File: src/rtl/riscv_pkg.sv
// Shared definitions for the program loader.
//   loader_state_t : states of the loader FSM
//   WORD_BYTES     : bytes per instruction word on the byte stream
//   word_byte_addr : converts a word index into a word-aligned byte address
package riscv_pkg;

    localparam int WORD_BYTES = 4;

    typedef enum logic [2:0] {
        S_LEN,
        S_DATA,
        S_WRITE,
        S_DONE,
        S_ERR
    } loader_state_t;

    function automatic logic [31:0] word_byte_addr(input logic [31:0] idx);
        return idx << $clog2(WORD_BYTES);
    endfunction

endpackage

File: src/rtl/program_loader_if.sv
// Signal bundle between the byte source / instruction memory / core and the
// program loader.
//   in_valid, in_data, in_ready : byte stream (valid/ready)
//   load_req                    : restart request (acted on only when done)
//   mem_we, mem_addr, mem_wdata : instruction memory write port
//   cpu_hold, done, error       : load status towards the core
//   words_loaded                : words committed in the current load
// slave  = the loader, master = everything around it.
interface program_loader_if #(
    parameter int CNT_W = 8
);
    logic             in_valid;
    logic [7:0]       in_data;
    logic             in_ready;
    logic             load_req;
    logic             mem_we;
    logic [31:0]      mem_addr;
    logic [31:0]      mem_wdata;
    logic             cpu_hold;
    logic             done;
    logic             error;
    logic [CNT_W-1:0] words_loaded;

    modport master (
        output in_valid, in_data, load_req,
        input  in_ready, mem_we, mem_addr, mem_wdata,
               cpu_hold, done, error, words_loaded
    );

    modport slave (
        input  in_valid, in_data, load_req,
        output in_ready, mem_we, mem_addr, mem_wdata,
               cpu_hold, done, error, words_loaded
    );
endinterface

File: src/rtl/byte_to_word_assembler.sv
// Collects little-endian bytes into 32-bit words.
//   clk, rst   : clock, synchronous active-high reset
//   clear      : drop any partial word and restart at byte 0
//   byte_valid : byte_in is consumed this cycle
//   byte_in    : stream byte
//   word_out   : assembled word, meaningful while word_valid is high
//   word_valid : pulses in the cycle the 4th byte of a word is consumed
// Only the first three bytes are stored; the 4th is taken straight from
// byte_in so the word is available in the same cycle it completes.
module byte_to_word_assembler
    import riscv_pkg::*;
(
    input  logic        clk,
    input  logic        rst,
    input  logic        clear,
    input  logic        byte_valid,
    input  logic [7:0]  byte_in,
    output logic [31:0] word_out,
    output logic        word_valid
);

    logic [1:0]  byte_cnt_reg;
    logic [23:0] shift_reg;

    // Bytes enter at the top and move down, so the first byte of a word
    // ends up in bits [7:0].
    assign word_out   = {byte_in, shift_reg};
    assign word_valid = byte_valid && (byte_cnt_reg == 2'(WORD_BYTES - 1));

    always_ff @(posedge clk) begin
        if (rst || clear) begin
            byte_cnt_reg <= '0;
            shift_reg    <= '0;
        end else if (byte_valid) begin
            byte_cnt_reg <= byte_cnt_reg + 2'd1;
            shift_reg    <= {byte_in, shift_reg[23:8]};
        end
    end

endmodule

File: src/rtl/program_loader.sv
// Loads a program from a byte stream into instruction memory.
// Stream: 32-bit LE word count N, then N LE words. Each word is written
// once (mem_we one cycle) at byte address index*4. The core is held
// (cpu_hold) until the last word is committed; a length above MEM_SIZE
// parks the loader in a sticky error state until rst.
//   clk, rst : clock, synchronous active-high reset
//   bus      : program_loader_if slave (stream, memory write, status)
module program_loader
    import riscv_pkg::*;
#(
    parameter int MEM_SIZE = 128,
    parameter int CNT_W    = $clog2(MEM_SIZE + 1)
) (
    input  logic            clk,
    input  logic            rst,
    program_loader_if.slave bus
);

    loader_state_t    state_reg, state_next;
    logic [31:0]      len_reg, len_next;
    logic [CNT_W-1:0] words_reg, words_next;
    logic [31:0]      addr_reg, addr_next;
    logic [31:0]      wdata_reg, wdata_next;

    logic        ready_w;
    logic        byte_fire;
    logic        asm_clear;
    logic [31:0] asm_word;
    logic        asm_valid;

    assign ready_w   = (state_reg == S_LEN) || (state_reg == S_DATA);
    assign byte_fire = bus.in_valid && ready_w;

    byte_to_word_assembler u_asm (
        .clk        (clk),
        .rst        (rst),
        .clear      (asm_clear),
        .byte_valid (byte_fire),
        .byte_in    (bus.in_data),
        .word_out   (asm_word),
        .word_valid (asm_valid)
    );

    always_ff @(posedge clk) begin
        if (rst) begin
            state_reg <= S_LEN;
            len_reg   <= '0;
            words_reg <= '0;
            addr_reg  <= '0;
            wdata_reg <= '0;
        end else begin
            state_reg <= state_next;
            len_reg   <= len_next;
            words_reg <= words_next;
            addr_reg  <= addr_next;
            wdata_reg <= wdata_next;
        end
    end

    always_comb begin
        state_next = state_reg;
        len_next   = len_reg;
        words_next = words_reg;
        addr_next  = addr_reg;
        wdata_next = wdata_reg;
        asm_clear  = 1'b0;
        case (state_reg)
            S_LEN: begin
                if (asm_valid) begin
                    len_next = asm_word;
                    // Full 32-bit unsigned compare: a huge length must not
                    // alias onto a small one.
                    if (asm_word == 32'd0)
                        state_next = S_DONE;
                    else if (asm_word > 32'(MEM_SIZE))
                        state_next = S_ERR;
                    else
                        state_next = S_DATA;
                end
            end
            S_DATA: begin
                if (asm_valid) begin
                    wdata_next = asm_word;
                    addr_next  = word_byte_addr(32'(words_reg));
                    state_next = S_WRITE;
                end
            end
            S_WRITE: begin
                words_next = words_reg + 1'b1;
                if (32'(words_reg) + 32'd1 == len_reg)
                    state_next = S_DONE;
                else
                    state_next = S_DATA;
            end
            S_DONE: begin
                if (bus.load_req) begin
                    state_next = S_LEN;
                    len_next   = '0;
                    words_next = '0;
                    asm_clear  = 1'b1;
                end
            end
            S_ERR: begin
                // Sticky until rst.
            end
            default: state_next = S_LEN;
        endcase
    end

    // All status outputs decode directly from the state register.
    assign bus.in_ready     = ready_w;
    assign bus.mem_we       = (state_reg == S_WRITE);
    assign bus.mem_addr     = addr_reg;
    assign bus.mem_wdata    = wdata_reg;
    assign bus.cpu_hold     = (state_reg != S_DONE);
    assign bus.done         = (state_reg == S_DONE);
    assign bus.error        = (state_reg == S_ERR);
    assign bus.words_loaded = words_reg;

endmodule
File: src/flat_wrapper.sv
// flat-port wrapper written by rule: the top's interface ports become plain ports
module program_loader_flat import riscv_pkg::*;
#(
    parameter int MEM_SIZE = 128,
    parameter int CNT_W    = $clog2(MEM_SIZE + 1)
)
  (clk, rst, bus_in_valid, bus_in_data, bus_load_req, bus_in_ready, bus_mem_we, bus_mem_addr, bus_mem_wdata, bus_cpu_hold, bus_done, bus_error, bus_words_loaded);
  program_loader_if #(.CNT_W(CNT_W)) bus_i ();
  input  logic clk;
  input  logic rst;
  input wire logic [$bits(bus_i.in_valid)-1:0] bus_in_valid;
  input wire logic [$bits(bus_i.in_data)-1:0] bus_in_data;
  input wire logic [$bits(bus_i.load_req)-1:0] bus_load_req;
  output wire logic [$bits(bus_i.in_ready)-1:0] bus_in_ready;
  output wire logic [$bits(bus_i.mem_we)-1:0] bus_mem_we;
  output wire logic [$bits(bus_i.mem_addr)-1:0] bus_mem_addr;
  output wire logic [$bits(bus_i.mem_wdata)-1:0] bus_mem_wdata;
  output wire logic [$bits(bus_i.cpu_hold)-1:0] bus_cpu_hold;
  output wire logic [$bits(bus_i.done)-1:0] bus_done;
  output wire logic [$bits(bus_i.error)-1:0] bus_error;
  output wire logic [$bits(bus_i.words_loaded)-1:0] bus_words_loaded;
  assign bus_i.in_valid = bus_in_valid;
  assign bus_i.in_data = bus_in_data;
  assign bus_i.load_req = bus_load_req;
  assign bus_in_ready = bus_i.in_ready;
  assign bus_mem_we = bus_i.mem_we;
  assign bus_mem_addr = bus_i.mem_addr;
  assign bus_mem_wdata = bus_i.mem_wdata;
  assign bus_cpu_hold = bus_i.cpu_hold;
  assign bus_done = bus_i.done;
  assign bus_error = bus_i.error;
  assign bus_words_loaded = bus_i.words_loaded;
  program_loader #(.MEM_SIZE(MEM_SIZE), .CNT_W(CNT_W)) u_core (.clk(clk), .rst(rst), .bus(bus_i));
endmodule
File: config.mk
export PLATFORM = asap7
export DESIGN_NAME = program_loader_flat
export DESIGN_NICKNAME = d
export VERILOG_FILES = /design/src/rtl/riscv_pkg.sv /design/src/rtl/program_loader_if.sv /design/src/rtl/byte_to_word_assembler.sv /design/src/rtl/program_loader.sv /design/src/flat_wrapper.sv
export SDC_FILE = /design/constraint.sdc
export NUM_CORES = 1
export LEC_CHECK = 0
export ABC_AREA = 1
export BUFFER_PORTS_ARGS = -buffer_cell BUFx2_ASAP7_75t_R
export CORE_MARGIN = 1.2
export CORE_UTILIZATION = 40
export CORNER = TC
export CTS_BUF_LIST = BUFx8_ASAP7_75t_R
export DETAILED_ROUTE_END_ITERATION = 16
export GPL_TIMING_DRIVEN = 0
export PLACE_DENSITY = 0.72
export RECOVER_POWER = 25
export SLEW_MARGIN = 20
export SYNTH_ARGS = -nofsm -noshare
export SYNTH_HDL_FRONTEND = slang
export SYNTH_HIERARCHICAL = 1
export SYNTH_MINIMUM_KEEP_SIZE = 0
export SYNTH_SLANG_ARGS = --single-unit
File: constraint.sdc
# times in ps, capacitances in fF
create_clock -name clk -period 530 [get_ports clk]
set_input_delay 79.5 -clock clk [delete_from_list [all_inputs] [get_ports clk]]
set_output_delay 79.5 -clock clk [all_outputs]
set_load 1 [all_outputs]
After elaboration in Yosys (flattened, before gate mapping). Index checks and enable logic that the tools add are counted.

Word-level logic and storage cells: 48. Memories: 0. Register bits: 109. Output and inout port bits: 77. Memory bits (read-only): 0. Latch bits: 0. Bits in writable memories: 0. Bits of input ports: 12.

Div/mod/pow operators: 0. Multipliers: 0. Order comparisons: 1. Shift-type cells: 0. Reduce and logical (&&, ||, !) cells: 12. Add/subtract/negate cells: 3. Equal/unequal tests: 10. Bitwise gates (word level): 1. Muxes and demuxes: 14.

Operators by type and width (count): 32-bit 2-to-1 mux (2); 32-bit one-hot mux with 2 select lines (1); 32-bit == test (1); 32-bit by 8-bit greater-than comparator with 1-bit output (second input constant) (1); 32-bit zero test (1); 8-bit one-hot mux with 2 select lines (1); 3-bit 2-to-1 mux (5); 3-bit one-hot mux with 5 select lines (1); 8-bit by 1-bit adder with 9-bit output (second input constant) (1); 8-bit by 1-bit adder with 8-bit output (second input constant) (1); 8-bit 2-to-1 mux (1); 3-bit by 2-bit == test with 1-bit output (second input constant) (2); 2-bit by 1-bit != test with 1-bit output (second input constant) (2); 2-bit AND reduction (2); 4-bit AND reduction (1); 2-bit nonzero test (2); 3-bit by 1-bit == test with 1-bit output (second input constant) (1); 3-bit == test (second input constant) (1); 3-bit zero test (1); 3-bit by 2-bit != test with 1-bit output (second input constant) (1); 3-bit AND reduction (1); 2-bit by 1-bit adder with 2-bit output (second input constant) (1); 2-bit == test (second input constant) (1); 1-bit logical AND (2); other kinds (5) (7).

Longest topological paths before layout. Gate-level depths: netlist of run 1.

Word-level depth: 6. Depth in mapped cells: 11. Gate-level depth less buffers: 10.

Cells and area by module. The synthesis of run 1 kept the hierarchy.

By module, submodules not included: program_loader (instances 1, area an instance 60.215 um2, cells an instance 490); byte_to_word_assembler (instances 1, area an instance 17.890 um2, cells an instance 147).

Least setup slack after synthesis of run 1. OpenSTA, ideal clock, no wires.

Path type: reg-to-reg. Start: register u_core.state_reg[1]. End: register u_core.addr_reg[2], in the netlist u_core/bus.mem_addr[2]. Library setup time: 20.2 ps. Slack: 195.0 ps. Buffers on the path: 3. Stages on the path, launching flop included: 11. Data arrival time: 314.8 ps. Cells stage by stage: DFFHQNx1 > AND3x1 > BUFx12f > NAND2x1 > NOR2x1 > INVx1 > OR3x1 > BUFx2 > BUFx2 > NAND2x1 > OA211x2.

Longest elaborated chain between the ends: 5. Elaborated cells between the ends (all ways): 6. Those cells by class: eq/ne: 1; reduce/logical: 5.

Ends and longest elaborated chain: start: declaration (RTL line program_loader.sv:19) `loader_state_t state_reg, state_next;`; start signal: assignment (RTL line program_loader.sv:52) `state_reg <= state_next;`; 3-bit by 1-bit == test with 1-bit output / 3-bit zero test (equally long branches) (RTL line program_loader.sv:31) `assign ready_w = (state_reg == S_LEN) || (state_reg == S_DATA);`; 1-bit logical OR * (RTL line program_loader.sv:31); 1-bit logical AND * (RTL line program_loader.sv:32) `assign byte_fire = bus.in_valid && ready_w;`; via u_core.byte_fire (RTL line program_loader.sv:26) `logic byte_fire;`; 1-bit logical AND * (RTL line byte_to_word_assembler.sv:28) `assign word_valid = byte_valid && (byte_cnt_reg == 2'(WORD_BYTES - 1));`; via u_core.asm_valid (RTL line program_loader.sv:29) `logic asm_valid;`; 2-bit AND reduction (no line) *; end signal: assignment (RTL line program_loader.sv:55) `addr_reg <= addr_next;`; end: declaration (RTL line program_loader.sv:22) `logic [31:0] addr_reg, addr_next;`.

The timed path passes the listed nets; every way through them passes the cells marked *. A chain may end at the register's enable or synchronous reset.

Worst setup path in the final report of run 1.
Start: register u_core.state_reg[1]. End: register u_core.wdata_reg[14], in the netlist u_core/bus.mem_wdata[14].

Longest elaborated chain between the ends: 5. Elaborated cells between the ends (all ways): 6. Those cells by class: eq/ne: 1; reduce/logical: 5.

Ends and longest elaborated chain: 3-bit by 1-bit == test with 1-bit output / 3-bit zero test (equally long branches) (RTL line program_loader.sv:31); 1-bit logical OR * (RTL line program_loader.sv:31); 1-bit logical AND * (RTL line program_loader.sv:32); via u_core.byte_fire (RTL line program_loader.sv:26); 1-bit logical AND * (RTL line byte_to_word_assembler.sv:28); via u_core.asm_valid (RTL line program_loader.sv:29); 2-bit AND reduction (no line) *; end signal: assignment (RTL line program_loader.sv:56) `wdata_reg <= wdata_next;`; end: declaration (RTL line program_loader.sv:23) `logic [31:0] wdata_reg, wdata_next;`.

Marked as above.

==> results of run 1 <==
-- metal layers --
metal	vias up	share of wire, %	track usage (%)
M7	-	0	0
M6	0	0	0
M5	0	3.2	1.58
M4	51	8.2	2.40
M3	243	46	13.1
M2	2688	43	15.2
M1	2133	-	-
-- power breakdown --
group	switching (uW)	internal, uW	total [uW]	leakage (uW)
clock	84.0	69.1	153	0.00290
combinational	86.2	72.4	159	0.0599
sequential	17.5	271	288	0.0240
-- cell usage after synthesis (6+ instances only) --
cell        n  area (um2)
AND3x1      7       0.612
OA211x2    41        4.78
OR4x1       7       0.714
OA21x2     13        1.33
XOR2x2      6       0.962
AND3x2     13        1.33
BUFx2      54        3.94
INVx1     117        5.12
NOR2x1     31        2.71
AND2x2     52        4.55
OAI21x1     8       0.933
NAND2x1    93        8.14
DFFHQNx1  109        31.8
AOI21x1     6       0.700
AO22x1     32        4.20
AO32x1      7       0.816
-- logic make-up after synthesis --
kind of cell              Yosys count
other                               1
DFF                               109
AOI/OAI and AO/OA                 107
and+or+nand+nor                   224
xor gates and xnor gates            9
buffers and inverters             187
-- area by class of cell --
cell class | count | area share, %
Multi-Input combinational cell | 340 | 39.6
Sequential cell | 109 | 35.8
Clock buffer | 10 | 1.97
Inverter | 124 | 6.33
Tap cell | 102 | 3.35
Tie cell | 24 | 1.18
Buffer | 63 | 5.98
Timing Repair Buffer | 64 | 5.26
Clock inverter | 6 | 0.526
-- cells in the final DEF, fill, tap and decap left out --
| master | Yosys | routed |
|---|---|---|
| AND2x2 | 52 | 52 |
| AND2x4 | 1 | 1 |
| AND3x1 | 7 | 8 |
| AND3x2 | 13 | 13 |
| AND3x4 | 2 | 1 |
| AO22x1 | 32 | 32 |
| AO32x1 | 7 | 7 |
| AOI21x1 | 6 | 6 |
| BUFx12f | 2 | 2 |
| BUFx2 | 54 | 118 |
| BUFx3 | 3 | 3 |
| BUFx6f | 4 | 4 |
| BUFx8 | 0 | 10 |
| DFFHQNx1 | 109 | 109 |
| INVx1 | 117 | 119 |
| INVx2 | 5 | 5 |
| INVx3 | 1 | 2 |
| INVx4 | 0 | 2 |
| INVx6 | 0 | 1 |
| INVx8 | 1 | 1 |
| NAND2x1 | 93 | 93 |
| NAND2x2 | 2 | 2 |
| NAND3x1 | 5 | 5 |
| NOR2x1 | 31 | 33 |
| NOR2x2 | 5 | 3 |
| NOR3x1 | 2 | 2 |
| OA211x2 | 41 | 41 |
| OA21x2 | 13 | 13 |
| OAI21x1 | 8 | 8 |
| OR2x2 | 1 | 1 |
| OR3x1 | 3 | 3 |
| OR4x1 | 7 | 7 |
| TIELOx1 | 1 | 24 |
| XOR2x1 | 3 | 3 |
| XOR2x2 | 6 | 6 |
-- through the flow --
| step | hold WS [ps] | setup slack (ps) | utilization [%] | total power, uW |
|---|---|---|---|---|
| finish | 35.2 | 169 | 46.4 | 600 |
| global route | 33.0 | 158 | 46.4 | 617 |
| CTS | 35.3 | 165 | 46.6 | 604 |
| detailed placement | 64.0 | 156 | 45.4 | 458 |
| global placement | 64.3 | 156 | 45.4 | 458 |
| floorplan | 62.1 | 195 | - | 434 |
-- worst max-delay path by stage --
stage,startpoint,end,slack [ps],depth (start not counted)
final,u_core/state_reg[1],u_core/bus.mem_wdata[14],169,10
after global routing,u_core/state_reg[1],u_core/bus.mem_wdata[7],158,10
after CTS,u_core/state_reg[1],u_core/bus.mem_addr[2],165,10
after detailed placement,bus_in_valid,u_core/bus.mem_wdata[14],156,11
after global placement,bus_in_valid,u_core/bus.mem_addr[8],156,11
after floorplan,u_core/state_reg[1],u_core/bus.mem_addr[2],195,10
==> impl_metrics.toml, run 1 <==
[cells_and_area]
antenna_cells = 0
synthToLayoutAreaGrowth_pct = 13.6
final_nets = 747
final_layout_size_suffix_gt1_share_pct = 38.0
fin_area_um2 = 88.7
register_area_um2 = 31.8
nFillCells = 1011
multiInputGateArea_um2 = 35.1
fin_cells = 842

[setup_path]
rr_startpoint = "u_core/state_reg[1]"
required_ps = 575
critical_path_arrival_ps = 406
crit_fanout = 10
reg2regPathDepth = 10
cp_cell_sequence = "AND3x1 -> BUFx12f -> NAND2x1 -> NOR2x1 -> INVx1 -> OR3x1 -> BUFx2 -> BUFx2 -> NAND2x1 -> OA211x2"
cpMaxStageDelayCell = "DFFHQNx1"
r2r_slack_ps = 169
worst_path_dominant_cell_family = "simple AND/OR/NAND/NOR gates"
crit_path_end_kind = "register"
crit_type = "register to register"
crit_buf_inv = 4
reg2reg_to = "u_core/bus.mem_wdata[14]"
slowest_delay_ps = 76
cp-start-kind = "register"

[sta]
worstMarginPinSlew_ps = 74.2
slew_violations = 0
finalClockSkew_ps = 4.11
rsz0062_at_grt = "false"
hold_violations = 0
final.period_utilization_pct = 68.1
setup_violations = 0
tns_ps = 0
relSlewSlack_pct = 76.8
fin_crit_ps = 361
fmax_mhz = 2770

[cts]
clk_path_buf_depth = 2
clk_transition_reported_paths_ps = 20
cts_max_level = 3
cts_tree = "done"
cts.sinks = 109
cts_setup_buffers = 0
cts_resized = 0
hold_buffers = 0
cts_made_buffers = 9
clk_latency_ps = 57
clock-root-buffer = "BUFx8"

[detailed_routing]
drtIter0Drc = 91
m3_wirelength_um = 667
avgViaCountPerCell = 6.07
dr.pass1.iters = 4
wl_m2_um = 617
routed_wirelength_mm = 1.45
vias = 5115
antenna_left = 0
route.m4.wl_um = 119
drc_errors = 0
wl_per_cell_um = 1.72

[place]
globalplace.congestion = 0.535
dp_cells = 826
placed_area_um2 = 86.8
dp_hpwl_mm = 1.13
io_buffers = 64

[synth]
ys_ff_latch = 109
yosysUniqueCellTypes = 32
yosysWarningCount = 34
synth_xor_area_share_pct = 1.90
synthCells = 637
synth_comb_area_leader = "simple AND/OR/NAND/NOR gates"
async_flop_share_pct = 0
syn_area_per_cell_um2 = 0.123
synth-compound-area-share_pct = 16.3
synth-adder-area-share_pct = 0
synth_top_flop_cell = "DFFHQNx1"
syn-cell-area_um2 = 78.1
synthSimpleGateAreaFrac_pct = 27.0
yosysSeqAreaShare_pct = 40.7

[power]
peakVddDrop_v = 0.00202
power_leakage_uw = 0.0869
powerDensity_nw_per_um2 = 6760

[floorplanning]
die-area_um2 = 268
io_pins = 89
fp.coreArea_um2 = 191
die_y_um = 16.4
die_w_um = 16.4
start_util_pct = 40.9
row_count = 51

[hold_path]
min_path_cells = 2
hold-path-endpoint = "u_core/state_reg[0]"
min_path_type = "primary input to register"
min_from = "rst"

[global_routing]
grt_max_degree = 18
overflow = 0
grt_pass1_wl_mm = 2.27
grt_pass1_vias = 4735
gr-usage-all-layers_pct = 6.62

[run_status]
status = "completed"

[flow_run]
cap_viol_max_count = 0
(Power assumes the default switching activity.)
==> run 2: changes to the inputs <==
- clock period: 530 -> 340 ps (I/O delays scaled with it)
==> run 2 against run 1 <==
Core utilization rose by 0.31 points. Critical path type unchanged. Register-to-register slack got worse by 160 ps. Final cell count rose by 0.36%. Critical path depth did not move.
==> impl_metrics.toml, run 2 (synthesis results as in run 1) <==
[setup_path]
crit_type = "register to register"
cp-start-kind = "register"
critical_path_arrival_ps = 371
required_ps = 383
crit_fanout = 10
crit_path_end_kind = "register"

[hold_path]
min_path_type = "primary input to register"

[run_status]
status = "completed"

[detailed_routing]
antenna_left = 0
drtIter0Drc = 77
dr.pass1.iters = 4
routed_wirelength_mm = 1.46
avgViaCountPerCell = 6.05
wl_per_cell_um = 1.72
drc_errors = 0
vias = 5116

[global_routing]
overflow = 0
grt_pass1_vias = 4743
gr-usage-all-layers_pct = 6.63
grt_pass1_wl_mm = 2.28
grt_max_degree = 18

[sta]
rsz0062_at_grt = "false"
final.period_utilization_pct = 96.4
finalClockSkew_ps = 3.82
worstMarginPinSlew_ps = 73.4
hold_violations = 0
slew_violations = 0
setup_violations = 0
tns_ps = 0
fmax_mhz = 3050
relSlewSlack_pct = 77.1
fin_crit_ps = 328

[place]
placed_area_um2 = 86.8
dp_cells = 826
io_buffers = 64
dp_hpwl_mm = 1.13
globalplace.congestion = 0.535

[cells_and_area]
final_common_cell = "INVx1"
synthToLayoutAreaGrowth_pct = 14.3
antenna_cells = 0
post-route-util_pct = 46.7
fin_area_um2 = 89.3
fin_cells = 845
final_nets = 750
final_layout_size_suffix_gt1_share_pct = 38.9
most-common-layout-cells = "118 x INVx1, 114 x BUFx2, 108 x DFFHQNx1, 93 x NAND2x1, 52 x AND2x2"

[cts]
clk_path_buf_depth = 2
clock-root-buffer = "BUFx8"
clk_transition_reported_paths_ps = 20
cts_tree = "done"
cts_max_level = 3
cts.sinks = 109
clk_latency_ps = 57
cts_made_buffers = 9

[flow_run]
cap_viol_max_count = 0

[floorplanning]
row_count = 51
start_util_pct = 40.9
io_pins = 89
die-area_um2 = 268
die_w_um = 16.4
fp.coreArea_um2 = 191
die_y_um = 16.4

[power]
powerDensity_nw_per_um2 = 10500
peakVddDrop_v = 0.00314
fin_total_pwr_uw = 941
power_leakage_uw = 0.0881
==> run 2: changes by cell type in the layout (fill, tap and decap cells not counted) <==
cell	change
DFFHQNx1	-1
INVx2	+1
AND3x1	-1
INVx1	-1
DFFHQNx2	+1
NOR2x2	+2
AND3x4	+1
NOR2x1	-2
BUFx2	-4
BUFx3	+7
==> run 2: area by class of cell <==
cell class                      count  area [um2]
Buffer                             63        5.37
Tie cell                           24        1.05
Tap cell                          102        2.97
Timing Repair Buffer               67        4.93
Fill cell                        1011         102
Clock inverter                      6       0.467
Inverter                          124        5.63
Clock buffer                       10        1.75
Multi-Input combinational cell    340        35.3
Sequential cell                   109        31.8
==> run 2: worst max-delay path, stage by stage, from the launching register on <==
cell and delay, ps:
DFFHQNx2 60, AND3x1 35, BUFx12f 24, NAND2x1 18, NOR2x1 13, INVx1 15, OR3x1 31, BUFx2 32
BUFx3 38, NAND2x1 16, OA211x2 28
==> run 2: worst paths after layout <==
path         cells past startpoint  slack, ps                         to                      start
max reg2reg                     10         12    u_core/bus.mem_wdata[6]        u_core/state_reg[1]
max                             10         12    u_core/bus.mem_wdata[6]        u_core/state_reg[1]
min                              2          9        u_core/state_reg[0]                        rst
min reg2reg                      2         65  u_core/u_asm/shift_reg[0]  u_core/u_asm/shift_reg[0]
==> run 2: repair_timing <==
item,in CTS,in global routing
hold buffers,0,0
setup buffers,2,1
setup endpoints to repair,71,5
gates resized for setup,5,0
==> run 2: where the power goes <==
part	internal (uW)	switching, uW	leakage [uW]
Combinational	116	139	0.0612
Sequential	422	24.6	0.0241
Clock	108	131	0.00290
==> run 2: metrics by stage <==
step	hold WS, ps	worst slack, ps
4_1_cts	6.79	11.3
3_5_place_dp	64.0	-24.3
5_1_grt	6.46	1.55
6_report	8.87	12.2
2_1_floorplan	45.7	5.03
3_3_place_gp	64.3	-24.4
==> run 2: layer usage <==
layer  routed length, um  track usage, %  vias to the layer above
M7                     0               0                        -
M6                     0               0                        0
M5                    47            1.58                        0
M4                   112            2.40                       53
M3                   670            13.1                      237
M2                   627            15.2                     2687
M1                     -               -                     2139
==> run 3: changes to the inputs <==
- BUFFER_PORTS_ARGS: -buffer_cell BUFx2_ASAP7_75t_R -> unset
- DONT_BUFFER_PORTS: unset -> 1
- PLACE_DENSITY: 0.72 -> 0.68
==> run 3 against run 2 <==
Sequential share of layout area grew 1.9 points. Cell area shrank 5.0%. Via count shrank 3.8%. Final cell count shrank 7.3%. Die area is the same. Core utilization shrank 2.3 points. Critical endpoint is now u_core/len_reg[9].
==> impl_metrics.toml, run 3 (synthesis results as in run 1) <==
[sta]
slew_violations = 0
rsz0062_at_grt = "false"
worstMarginPinSlew_ps = 72.9
setup_violations = 0
hold_violations = 0
holdWs_ps = 14.8
fin_crit_ps = 330
finalClockSkew_ps = 4.37
fmax_mhz = 3030
final.period_utilization_pct = 96.9
setup_ws_ps = 10.4
relSlewSlack_pct = 77.2

[cells_and_area]
multiInputGateArea_um2 = 35.3
most-common-layout-cells = "118 x INVx1, 108 x DFFHQNx1, 93 x NAND2x1, 52 x BUFx2, 52 x AND2x2"
nFillCells = 996
final_nets = 688
final_common_cell = "INVx1"
fin_cells = 783
synthToLayoutAreaGrowth_pct = 8.62
final_layout_size_suffix_gt1_share_pct = 33.3
register_area_um2 = 31.8
antenna_cells = 0

[setup_path]
rr_startpoint = "u_core/state_reg[1]"
required_ps = 391
crit_type = "register to register"
cp-start-kind = "register"
cp-startpoint = "u_core/state_reg[1]"
crit_path_end_kind = "register"
r2r_slack_ps = 10
critical_path_arrival_ps = 381
crit_fanout = 10

[cts]
clk_latency_ps = 57
clk_transition_reported_paths_ps = 21
clock-root-buffer = "BUFx8"
cts.sinks = 109
cts_made_buffers = 9
cts_tree = "done"
clk_path_buf_depth = 2
cts_max_level = 3

[global_routing]
grt_pass1_vias = 4698
gr-usage-all-layers_pct = 7.03
overflow = 0
grt_pass1_wl_mm = 2.37
grt_max_degree = 18

[floorplanning]
start_util_pct = 40.9
die_y_um = 16.4
fp.coreArea_um2 = 191
die-area_um2 = 268
row_count = 51
io_pins = 89
die_w_um = 16.4

[detailed_routing]
drc_errors = 0
vias = 4924
dr.pass1.iters = 3
wl_per_cell_um = 1.96
drtIter0Drc = 96
avgViaCountPerCell = 6.29
antenna_left = 0
routed_wirelength_mm = 1.54

[flow_run]
cap_viol_max_count = 0

[place]
place_ws_ps = -24.8
dp_cells = 762
dp_hpwl_mm = 1.19
io_buffers = 0
globalplace.congestion = 0.559

[hold_path]
min_from = "rst"
min_path_type = "primary input to register"

[power]
power_leakage_uw = 0.0802
peakVddDrop_v = 0.00270
powerDensity_nw_per_um2 = 10900

[run_status]
status = "completed"
## run 3: changes by cell type in the layout (fill, tap and decap cells not counted), sizes merged
cell and delta:
CKINVDC +1, BUF -63
## run 3: repair_timing
action	4_1_cts	5_1_grt
resized for setup	5	0
hold buffers	1	1
endpoints found under the hold margin	1	1
endpoints found under the setup margin	71	26
setup buffers	2	1
## run 3: critical path: stages (launching register included)
cell and delay (ps):
DFFHQNx2 60, AND3x1 35, BUFx12f 25, NAND2x1 18, NOR2x1 13, INVx1 15
OR3x1 39, INVx2 20, NOR2x2 18, BUFx3 28, AO22x1 29, AND2x2 20
## run 3: layout make-up
class	instances	area share [%]
buffer	63	6.32
clock buffer	9	1.86
clock inverter	7	0.825
inverter	124	6.63
multi-input combinational	340	41.7
sequential	109	37.5
tap	102	3.51
tie	24	1.24
timing repair buffer	5	0.481
## run 3: final timing paths
| check | cells past startpoint | to |
|---|---|---|
| max | 11 | u_core/len_reg[9] |
| min | 2 | u_core/u_asm/shift_reg[0] |
| max reg2reg | 11 | u_core/len_reg[9] |
| min reg2reg | 2 | u_core/u_asm/shift_reg[1] |
## run 3: per-layer routing
layer / global-route usage [%] / wire length (um) / vias up
M4: 2.54 / 132 / 53
M6: 0 / 0 / 0
M7: 0 / 0 / -
M3: 13.7 / 721 / 230
M1: - / - / 2014
M5: 2.20 / 50 / 0
M2: 15.8 / 630 / 2627
## run 3: through the flow
stage / setup TNS, ps / utilization [%] / power, uW / instance area, um2
4_1_cts: 0 / 44.3 / 928 / 84.7
3_3_place_gp: -1077 / 43.0 / 703 / 82.1
3_5_place_dp: -1227 / 43.0 / 707 / 82.1
2_1_floorplan: 0 / - / 676 / 79.1
5_1_grt: 0 / 44.4 / 955 / 84.8
6_report: 0 / 44.4 / 926 / 84.8
## run 3: report_power, final
part	internal [uW]	switching [uW]	leakage (uW)	total, uW
combinational	110	139	0.0535	249
clock	98.1	132	0.00265	230
sequential	422	24.7	0.0241	447
total	630	296	0.0802	926
